--- config.mk ---
export PLATFORM = asap7
export DESIGN_NAME = port_stats_agg_flat
export DESIGN_NICKNAME = d
export VERILOG_FILES = /design/src/rtl/port_stats_agg_if.sv /design/src/rtl/port_stats_agg.sv /design/src/flat_wrapper.sv
export SDC_FILE = /design/constraint.sdc
export NUM_CORES = 2
export LEC_CHECK = 0
export BUFFER_PORTS_ARGS = -buffer_cell BUFx4_ASAP7_75t_R
export CORE_AREA = 1.5 1.5 55.6 55.8
export CORNER = TC
export CTS_CLUSTER_DIAMETER = 10
export DETAILED_ROUTE_END_ITERATION = 8
export DIE_AREA = 0 0 57.1 57.3
export GPL_ROUTABILITY_DRIVEN = 0
export PLACE_DENSITY = 0.49
export RECOVER_POWER = 50
export SLEW_MARGIN = 25
export SYNTH_ARGS = -nofsm -noshare
export SYNTH_HDL_FRONTEND = slang
export SYNTH_SLANG_ARGS = --single-unit
--- constraint.sdc ---
# times in ps, capacitances in fF
create_clock -name clk -period 611 [get_ports clk]
set_input_delay 30.55 -clock clk [delete_from_list [all_inputs] [get_ports clk]]
set_output_delay 30.55 -clock clk [all_outputs]
set_load 2 [all_outputs]
--- src/rtl/port_stats_agg_if.sv ---
// Register-table write port: one outstanding write request, completed by a
// single-cycle acknowledge from the register-table arbiter.
interface port_stats_agg_if;
    logic [6:0]  port_addr;
    logic [15:0] port_din;
    logic        port_req;
    logic        port_ack;

    modport master (output port_addr, output port_din, output port_req, input port_ack);
    modport slave  (input port_addr, input port_din, input port_req, output port_ack);
endinterface

--- src/rtl/port_stats_agg.sv ---
// Per-port RX/TX frame statistics: drains status FIFOs into saturating live
// counters and, on every window tick, reports a 16-bit snapshot to the register table.
module port_stats_agg #(
    parameter int         NPORT    = 4,
    parameter int         CNT_W    = 32,
    parameter logic [6:0] REG_BASE = 7'h10
) (
    input  logic                  clk,
    input  logic                  rst,
    input  logic                  time_rst,
    port_stats_agg_if.master      reg_if,
    output logic [NPORT-1:0]      rx_status_fifo_rd,
    input  logic [16*NPORT-1:0]   rx_status_fifo_dout,
    input  logic [NPORT-1:0]      rx_status_fifo_empty,
    output logic [NPORT-1:0]      tx_status_fifo_rd,
    input  logic [16*NPORT-1:0]   tx_status_fifo_dout,
    input  logic [NPORT-1:0]      tx_status_fifo_empty,
    output logic                  busy,
    output logic                  overrun
);
    typedef enum logic [1:0] {D_IDLE, D_WAIT, D_CAPT} drain_e;
    typedef enum logic [1:0] {S_IDLE, S_SETUP, S_WAIT_ACK, S_GAP} seq_e;

    localparam int NWORD = 4 * NPORT;
    localparam int IW    = $clog2(NWORD);

    function automatic drain_e next_drain(input drain_e st, input logic empty);
        case (st)
            D_IDLE:  return empty ? D_IDLE : D_WAIT;
            D_WAIT:  return D_CAPT;
            default: return D_IDLE;
        endcase
    endfunction

    // A capture coinciding with the window clear seeds the new window.
    function automatic logic [CNT_W-1:0] accum(input logic [CNT_W-1:0] cur,
                                               input logic [CNT_W-1:0] inc,
                                               input logic capt, input logic clr);
        logic [CNT_W:0] sum;
        sum = {1'b0, cur} + {1'b0, inc};
        if (clr)   return capt ? inc : '0;
        if (!capt) return cur;
        return sum[CNT_W] ? '1 : sum[CNT_W-1:0];
    endfunction

    function automatic logic [15:0] sat16(input logic [CNT_W-1:0] v);
        logic [CNT_W+15:0] w;
        w = {16'h0000, v};
        return (w[CNT_W+15:16] != '0) ? 16'hFFFF : w[15:0];
    endfunction

    logic [NPORT-1:0][CNT_W-1:0] rx_bytes_w, tx_bytes_w, rx_frames_w, rx_crc_w;

    seq_e            seq_q, seq_d;
    logic [IW-1:0]   idx_q, idx_d;
    logic [6:0]      addr_q, addr_d;
    logic [15:0]     din_q, din_d;
    logic            req_q, req_d;
    logic            busy_q, busy_d;
    logic            ovr_q, ovr_d;
    logic [15:0]     snap_q [NWORD];
    logic [15:0]     snap_d [NWORD];
    logic            accept;

    assign accept = time_rst && !busy_q;

    genvar gi;
    for (gi = 0; gi < NPORT; gi++) begin : g_port
        drain_e           rx_st_q, rx_st_d, tx_st_q, tx_st_d;
        logic [CNT_W-1:0] rx_bytes_q, rx_bytes_d, rx_frames_q, rx_frames_d;
        logic [CNT_W-1:0] rx_crc_q, rx_crc_d, tx_bytes_q, tx_bytes_d;
        logic [15:0]      rx_word, tx_word;
        logic             rx_capt, tx_capt;
        logic             unused_bits;

        assign rx_word = rx_status_fifo_dout[16*gi +: 16];
        assign tx_word = tx_status_fifo_dout[16*gi +: 16];
        assign rx_capt = (rx_st_q == D_CAPT);
        assign tx_capt = (tx_st_q == D_CAPT);
        assign rx_status_fifo_rd[gi] = (rx_st_q == D_IDLE) && !rx_status_fifo_empty[gi];
        assign tx_status_fifo_rd[gi] = (tx_st_q == D_IDLE) && !tx_status_fifo_empty[gi];
        assign unused_bits = ^{rx_word[14:12], tx_word[15:12]};

        always_comb begin
            rx_st_d     = next_drain(rx_st_q, rx_status_fifo_empty[gi]);
            tx_st_d     = next_drain(tx_st_q, tx_status_fifo_empty[gi]);
            rx_bytes_d  = accum(rx_bytes_q, CNT_W'(rx_word[11:0]), rx_capt, time_rst);
            rx_frames_d = accum(rx_frames_q, CNT_W'(1), rx_capt, time_rst);
            rx_crc_d    = accum(rx_crc_q, CNT_W'(rx_word[15]), rx_capt, time_rst);
            tx_bytes_d  = accum(tx_bytes_q, CNT_W'(tx_word[11:0]), tx_capt, time_rst);
        end

        always_ff @(posedge clk) begin
            if (rst) begin
                rx_st_q     <= D_IDLE;
                tx_st_q     <= D_IDLE;
                rx_bytes_q  <= '0;
                rx_frames_q <= '0;
                rx_crc_q    <= '0;
                tx_bytes_q  <= '0;
            end else begin
                rx_st_q     <= rx_st_d;
                tx_st_q     <= tx_st_d;
                rx_bytes_q  <= rx_bytes_d;
                rx_frames_q <= rx_frames_d;
                rx_crc_q    <= rx_crc_d;
                tx_bytes_q  <= tx_bytes_d;
            end
        end

        assign rx_bytes_w[gi]  = rx_bytes_q;
        assign tx_bytes_w[gi]  = tx_bytes_q;
        assign rx_frames_w[gi] = rx_frames_q;
        assign rx_crc_w[gi]    = rx_crc_q;
    end

    // Snapshot takes the pre-clear live values; a tick while reporting leaves it untouched.
    always_comb begin
        for (int i = 0; i < NWORD; i++) snap_d[i] = snap_q[i];
        if (accept) begin
            for (int p = 0; p < NPORT; p++) begin
                snap_d[4*p]     = sat16(rx_bytes_w[p]);
                snap_d[4*p + 1] = sat16(tx_bytes_w[p]);
                snap_d[4*p + 2] = sat16(rx_frames_w[p]);
                snap_d[4*p + 3] = sat16(rx_crc_w[p]);
            end
        end
    end

    always_comb begin
        seq_d  = seq_q;
        idx_d  = idx_q;
        addr_d = addr_q;
        din_d  = din_q;
        req_d  = req_q;
        busy_d = busy_q;
        ovr_d  = ovr_q | (time_rst && busy_q);
        case (seq_q)
            S_IDLE: if (accept) begin
                seq_d  = S_SETUP;
                idx_d  = '0;
                req_d  = 1'b1;
                busy_d = 1'b1;
            end
            S_SETUP: seq_d = S_WAIT_ACK;
            S_WAIT_ACK: if (reg_if.port_ack) begin
                req_d = 1'b0;
                seq_d = S_GAP;
            end
            default: if (idx_q == IW'(NWORD - 1)) begin
                seq_d  = S_IDLE;
                busy_d = 1'b0;
            end else begin
                idx_d = idx_q + 1'b1;
                seq_d = S_SETUP;
                req_d = 1'b1;
            end
        endcase
        // Address and data are latched as the request rises and held until acknowledged.
        if (req_d && !req_q) begin
            addr_d = REG_BASE + 7'(idx_d);
            din_d  = snap_d[idx_d];
        end
    end

    always_ff @(posedge clk) begin
        if (rst) begin
            seq_q  <= S_IDLE;
            idx_q  <= '0;
            addr_q <= '0;
            din_q  <= '0;
            req_q  <= 1'b0;
            busy_q <= 1'b0;
            ovr_q  <= 1'b0;
            for (int i = 0; i < NWORD; i++) snap_q[i] <= '0;
        end else begin
            seq_q  <= seq_d;
            idx_q  <= idx_d;
            addr_q <= addr_d;
            din_q  <= din_d;
            req_q  <= req_d;
            busy_q <= busy_d;
            ovr_q  <= ovr_d;
            for (int i = 0; i < NWORD; i++) snap_q[i] <= snap_d[i];
        end
    end

    assign reg_if.port_addr = addr_q;
    assign reg_if.port_din  = din_q;
    assign reg_if.port_req  = req_q;
    assign busy             = busy_q;
    assign overrun          = ovr_q;
endmodule

--- src/flat_wrapper.sv ---
// flat-port wrapper written by rule: the top's interface ports become plain ports
module port_stats_agg_flat 
#(
    parameter int         NPORT    = 4,
    parameter int         CNT_W    = 32,
    parameter logic [6:0] REG_BASE = 7'h10
)
  (clk, rst, time_rst, rx_status_fifo_rd, rx_status_fifo_dout, rx_status_fifo_empty, tx_status_fifo_rd, tx_status_fifo_dout, tx_status_fifo_empty, busy, overrun, reg_if_port_addr, reg_if_port_din, reg_if_port_req, reg_if_port_ack);
  port_stats_agg_if reg_if_i ();
  input  logic clk;
  input  logic rst;
  input  logic time_rst;
  output logic [NPORT-1:0] rx_status_fifo_rd;
  input  logic [16*NPORT-1:0] rx_status_fifo_dout;
  input  logic [NPORT-1:0] rx_status_fifo_empty;
  output logic [NPORT-1:0] tx_status_fifo_rd;
  input  logic [16*NPORT-1:0] tx_status_fifo_dout;
  input  logic [NPORT-1:0] tx_status_fifo_empty;
  output logic busy;
  output logic overrun;
  output wire logic [$bits(reg_if_i.port_addr)-1:0] reg_if_port_addr;
  output wire logic [$bits(reg_if_i.port_din)-1:0] reg_if_port_din;
  output wire logic [$bits(reg_if_i.port_req)-1:0] reg_if_port_req;
  input wire logic [$bits(reg_if_i.port_ack)-1:0] reg_if_port_ack;
  assign reg_if_port_addr = reg_if_i.port_addr;
  assign reg_if_port_din = reg_if_i.port_din;
  assign reg_if_port_req = reg_if_i.port_req;
  assign reg_if_i.port_ack = reg_if_port_ack;
  port_stats_agg #(.NPORT(NPORT), .CNT_W(CNT_W), .REG_BASE(REG_BASE)) u_core (.clk(clk), .rst(rst), .time_rst(time_rst), .reg_if(reg_if_i), .rx_status_fifo_rd(rx_status_fifo_rd), .rx_status_fifo_dout(rx_status_fifo_dout), .rx_status_fifo_empty(rx_status_fifo_empty), .tx_status_fifo_rd(tx_status_fifo_rd), .tx_status_fifo_dout(tx_status_fifo_dout), .tx_status_fifo_empty(tx_status_fifo_empty), .busy(busy), .overrun(overrun));
endmodule
== Word-level counts from Yosys, hierarchy flattened ==
Memory sizes are Yosys's and may differ from the RTL's.
Index checks and enable logic that the tools add are counted.

* Flip-flop bits (word level): 560
* Latch bits: 0
* RAM bits: 256
* ROM bits: 0
* Bits of input ports: 140
* Output and inout port bits: 34
* Logic and storage cells: 331
* Memories kept: 1

{| class="wikitable"
|+ Memory list
! name !! words !! bits a word !! read ports !! clocked after memory_dff !! wr ports !! RTL line !! text
|-
| u_core.snap_q || 16 || 16 || 16 || 0 || 16 || port_stats_agg.sv:61 || <nowiki>logic [15:0] snap_q [NWORD];</nowiki>
|}

* Add/subtract/negate cells: 18
* Multipliers: 0
* Divide/modulo/power cells: 0
* Order comparisons: 1
* Equality and inequality tests: 29
* Shift-type cells: 0
* Mux-type cells: 182
* Bitwise operators: 19
* Reductions and logical operators: 50

{| class="wikitable"
|+ Operators with widths
! operator !! count
|-
| 2-to-1 mux 32 bit || 80
|-
| 2-to-1 mux 16 bit || 34
|-
| adder 32 x 12 -> 33 bit || 8
|-
| 2-to-1 mux 256 bit || 1
|-
| nonzero test 16 bit || 16
|-
| adder 32 x 1 -> 33 bit || 4
|-
| adder 32 x 1 -> 33 bit, second input constant || 4
|-
| 2-to-1 mux 12 bit || 8
|-
| binary-select mux 16 bit (select 4 bit) || 1
|-
| 2-to-1 mux 1 bit || 42
|-
| one-hot mux 2 bit (2 select lines) || 8
|-
| == test 2 x 1 -> 1 bit, second input constant || 9
|-
| == test 2 bit, second input constant || 9
|-
| logical NOT 2 bit || 9
|-
| inequality test 3 x 1 -> 1 bit, second input constant || 6
|-
| bitwise OR 1 bit || 17
|-
| logical AND 1 bit || 11
|-
| logical NOT 1 bit || 10
|-
| 2-to-1 mux 4 bit || 2
|-
| one-hot mux 4 bit (2 select lines) || 1
|-
| adder 5 x 4 -> 6 bit, first input constant || 1
|-
| inequality test 3 x 2 -> 1 bit, second input constant || 2
|-
| one-hot mux 2 bit (3 select lines) || 1
|-
| greater-or-equal comparator 5 bit, second input constant || 1
|-
| 13 further kinds || 14
|}

== Logic depth before layout (Yosys ltp) ==
* Depth after elaboration: 8
* Gate-level depth with buffers: 14
* Mapped depth without buffers: 12

== Least setup slack after synthesis ==
Ideal clock, no wire load.

* Path kind: reg2reg
* From: register u_core.g_port[1].rx_frames_q[3]
* To: register u_core.g_port[1].rx_frames_q[18]
* Setup time: 20.2 ps
* Arrival: 497.8 ps
* Data required time: 590.8 ps
* Setup slack: 93.0 ps
* Cell stages (with the launch flop): 12
* Path buffers: 2
* Period minus slack after synthesis: 518.0 ps
* Cells stage by stage: DFFHQNx1 OR5x1 OR5x1 OR3x1 OR5x1 BUFx3 OR3x1 OR5x1 NAND2x2 BUFx6f OR3x1 AND3x2

* Word-level cells in the longest chain between the ends: 4

{| class="wikitable"
|+ RTL lines
! item !! RTL line !! text
|-
| start, declared || port_stats_agg.sv:70 || <nowiki>logic [CNT_W-1:0] rx_bytes_q, rx_bytes_d, rx_frames_q, rx_frames_d;</nowiki>
|-
| start signal, assigned || port_stats_agg.sv:105 || <nowiki>rx_frames_q <= rx_frames_d;</nowiki>
|-
| adder 32 x 1 -> 33 bit || port_stats_agg.sv:40 || <nowiki>sum = {1'b0, cur} + {1'b0, inc};</nowiki>
|-
| 2-to-1 mux 32 bit (2 in series) || port_stats_agg.sv:43 || <nowiki>return sum[CNT_W] ? '1 : sum[CNT_W-1:0];</nowiki>
|-
| 2-to-1 mux 32 bit || port_stats_agg.sv:42 || <nowiki>if (!capt) return cur;</nowiki>
|}

Every way passes these cells.
A chain may end at the register's enable or synchronous reset.

== Worst setup path after layout ==
* From: register u_core.g_port[3].rx_crc_q[3]
* To: register u_core.g_port[3].rx_crc_q[0]

* Word-level cells in the longest chain between the ends: 4

{| class="wikitable"
|+ RTL lines
! item !! RTL line !! text
|-
| start, declared || port_stats_agg.sv:71 || <nowiki>logic [CNT_W-1:0] rx_crc_q, rx_crc_d, tx_bytes_q, tx_bytes_d;</nowiki>
|-
| start signal, assigned || port_stats_agg.sv:106 || <nowiki>rx_crc_q <= rx_crc_d;</nowiki>
|-
| adder 32 x 1 -> 33 bit || port_stats_agg.sv:40 ||
|-
| 2-to-1 mux 32 bit (2 in series) || port_stats_agg.sv:43 ||
|-
| 2-to-1 mux 32 bit || port_stats_agg.sv:42 ||
|}

Every way passes these cells.

==> run metrics <==
Starting Density=24.9%; Buffers & Inverters on Critical Path=2; Fmax achieved=1.78 GHz; IR drop worst, VDD=2.82 mV; TritonCTS clock tree=built; # diodes=0; status=complete, no violations; unrepaired setup endpoints after global routing=no; Post-DRT Antenna Nets=0; hold-critical path depth=5; Avg Vias per Cell=8.79; vias in the first global route=50380; worst r2r src=u_core.g_port[3].rx_crc_q[3]$_SDFFE_PP0P_; share of cells above drive strength 1=25.7%; Least-Margin Pin Slew=301 ps; commonest register cell after synthesis=DFFHQNx1; post-synthesis instance area=728 sq um; crit-path max cell delay=78 ps; Core Footprint=0.00292 sq mm; crit path time final=563 ps; reg2reg path depth=10; Leak=698 nW; Unique masters post-synth=45; Crit-path slowest cell=OR5x1; crit share post-route=92.2%; CP max FO=20; Setup Buffers After CTS=0; post-synthesis sequential area ratio=32.6%; Synth top cells by count=DFFHQNx1, INVx1, OR3x1; Ys Warns=1; Mapped Cells=5891; Worst Min Path Start=rx_status_fifo_dout[47]; Finish-stage setup viols=0; DR WL M3=9.66 mm; crit path capture type=flop; clk root buf=BUFx16f; Worst-path clk slew=16 ps; Area contributors post-synth=DFFHQNx1, AO221x1, OR3x1; Rel. slew slack=5.97%; via count=58063; share of the synthesized area in the top cell type=32.6%; Cell Rows=200; DRC=0; worst path arrival time=648 ps; Critical Path Source Type=flop; CTS sink count=814; Slew Viols, Final=0; CTS buffer count=57; setup TNS=0 ps; Nets=6103; first-pass GRT wire length=29.6 mm; worst-skew pair later-pin latency=101 ps; CP delay by family, top=simple AND/OR/NAND/NOR gates; htree depth=2; required time worst endpoint=696 ps; Routed M2 length=8.70 mm; Async SR Flop Fraction=0%; detailed router's first-iteration violation count=1655; Fill cells=12768; port buffer count=143; DP Worst Slack=61.8 ps; number of max-cap violations=0; M4 wire len=1.40 mm; total routed wirelength=20.2 mm; grt ovf=0; CP Class=flop to flop; DP Wirelength=13.9 mm; die area=0.00327 sq mm; Worst Hold Endpoint=u_core.g_port[2].rx_crc_q[0]$_SDFFE_PP0P_; Final Hold Viols=0; Die Span X=57.1 um; 1st-pass router iterations=5; P&R area growth vs syn=8.28%; Die H=57.3 um; Yosys top cell by area=DFFHQNx1; Avg Cell Area, Syn=0.124 sq um; I/O Pins=174; Routed WL per cell=3.06 um; R2R Path End=u_core.g_port[3].rx_crc_q[0]$_SDFFE_PP0P_; Hold Crit Class=input port to flop; post-synthesis sequential element count=814; largest net degree at the start of global routing=87; PwrDens=5230 mW/mm^2; gr usage total=6.99%; r2r setup slk=48 ps; clock buffer depth=3; Final WS setup=47.9 ps; top-count cell post-synth=DFFHQNx1; CP Cell Sequence=OR4x1, OR4x1, OR5x1, OR3x1, OR5x1, NAND2x1, BUFx3, OR3x1, AND4x1, BUFx2; Worst Skew=12.5 ps
-- placed cells by master (no fill, tap or decap), drive strengths merged, types with 17 or more instances in the layout --
cell | synthesis | layout
MAJ | 33 | 33
OR2 | 179 | 179
OAI21 | 221 | 221
BUF | 440 | 519
INV | 586 | 598
AO21 | 354 | 354
AND2 | 138 | 138
AOI211 | 23 | 23
AND4 | 129 | 129
DFFHQN | 814 | 814
AOI22 | 19 | 19
AO22 | 156 | 156
AO221 | 321 | 321
OR4 | 232 | 232
NAND2 | 293 | 293
XNOR2 | 67 | 67
OR5 | 86 | 86
AO32 | 72 | 72
OA21 | 212 | 212
NOR2 | 210 | 210
OA222 | 17 | 17
AND3 | 243 | 243
OA211 | 309 | 309
AOI21 | 139 | 139
OR3 | 475 | 475
AND5 | 38 | 38
CKINVDC | 0 | 18
-- worst max-delay path by stage --
stage	from	slack, ps	endpoint	depth (start not counted)
global placement	u_core.g_port[1].rx_frames_q[1]$_SDFFE_PP0P_	66	u_core.g_port[1].rx_frames_q[16]$_SDFFE_PP0P_	9
floorplan	u_core.g_port[1].rx_frames_q[3]$_SDFFE_PP0P_	93	u_core.g_port[1].rx_frames_q[18]$_SDFFE_PP0P_	11
finish	u_core.g_port[3].rx_crc_q[3]$_SDFFE_PP0P_	48	u_core.g_port[3].rx_crc_q[0]$_SDFFE_PP0P_	10
detailed placement	u_core.g_port[1].rx_frames_q[1]$_SDFFE_PP0P_	62	u_core.g_port[1].rx_frames_q[16]$_SDFFE_PP0P_	9
CTS	u_core.g_port[3].rx_crc_q[3]$_SDFFE_PP0P_	54	u_core.g_port[3].rx_crc_q[0]$_SDFFE_PP0P_	10
global route	u_core.g_port[3].rx_crc_q[3]$_SDFFE_PP0P_	35	u_core.g_port[3].rx_crc_q[0]$_SDFFE_PP0P_	10
-- per-layer routing --
layer	share of wire, %	vias to the layer above	track usage (%)
M1	-	21960	-
M6	0	0	0
M4	6.9	236	1.29
M7	0	-	0
M2	43	33061	17.6
M3	48	2806	13.9
M5	2.1	0	1.01
-- layout make-up --
cell class                 instances  area (sq um)  share of cell area (%)
tie                                2        0.0875                  0.0111
inverter                         586          25.7                    3.26
sequential                       814           237                    30.1
clock inverter                    30          7.52                   0.954
clock buffer                      75          27.9                    3.53
multi-input combinational       4050           433                    54.9
tap                              602          17.6                    2.23
timing repair buffer             444          39.5                    5.01
-- through the flow --
stage          cells  hold slack [ps]  utilization [%]  power, W  cell area (sq um)
5_1_grt         6603             9.20             27.0   0.00423                788
2_1_floorplan   5892             49.0                -   0.00224                728
6_report        6603             17.8             27.0   0.00413                788
3_3_place_gp    6271             55.6             25.2   0.00238                736
3_5_place_dp    6273             55.7             25.2   0.00238                736
4_1_cts         6596           0.0233             27.0   0.00416                787
-- report_power, final --
| group | total (W) | internal (W) | leakage [nW] | switching (W) |
|---|---|---|---|---|
| sequential | 0.00172 | 0.00169 | 180 | 0.0000337 |
| clock | 0.00177 | 0.00107 | 50.6 | 0.000705 |
| combinational | 0.000633 | 0.000264 | 467 | 0.000369 |
| total | 0.00413 | 0.00302 | 698 | 0.00111 |
-- state kept, by name, indices dropped and copies added, names as in the netlist --
signal / flops
u_core.busy: 1
u_core.g_port.rx_bytes_q: 128
u_core.g_port.rx_crc_q: 128
u_core.g_port.rx_frames_q: 128
u_core.g_port.rx_st_q: 8
u_core.g_port.tx_bytes_q: 128
u_core.g_port.tx_st_q: 8
u_core.idx_q: 4
u_core.overrun: 1
u_core.reg_if.port_addr: 5
u_core.reg_if.port_din: 16
u_core.reg_if.port_req: 1
u_core.seq_q: 2
u_core.snap_q: 256
-- timing repair --
action,in CTS,in global routing
endpoints found under the hold margin,139,10
hold buffers,218,3
resized for setup,0,0
-- cell families after synthesis --
| logic type | after synthesis | share of synthesized area, % |
|---|---|---|
| compound gates | 1884 | 30.8 |
| xor+xnor | 77 | 1.70 |
| fa+ha+maj | 41 | 0.819 |
| buf+inv | 1026 | 7.95 |
| flops | 814 | 32.6 |
| other cells | 1 | 0.00601 |
| simple gates | 2048 | 26.1 |
-- worst register-to-register path: cells and delay by family (launching register included) --
family,cells,stage delay (ps)
buffers and inverters,2,65
DFF,1,67
and+or+nand+nor,8,419
Note: power is estimated with default switching activity, not from simulation.
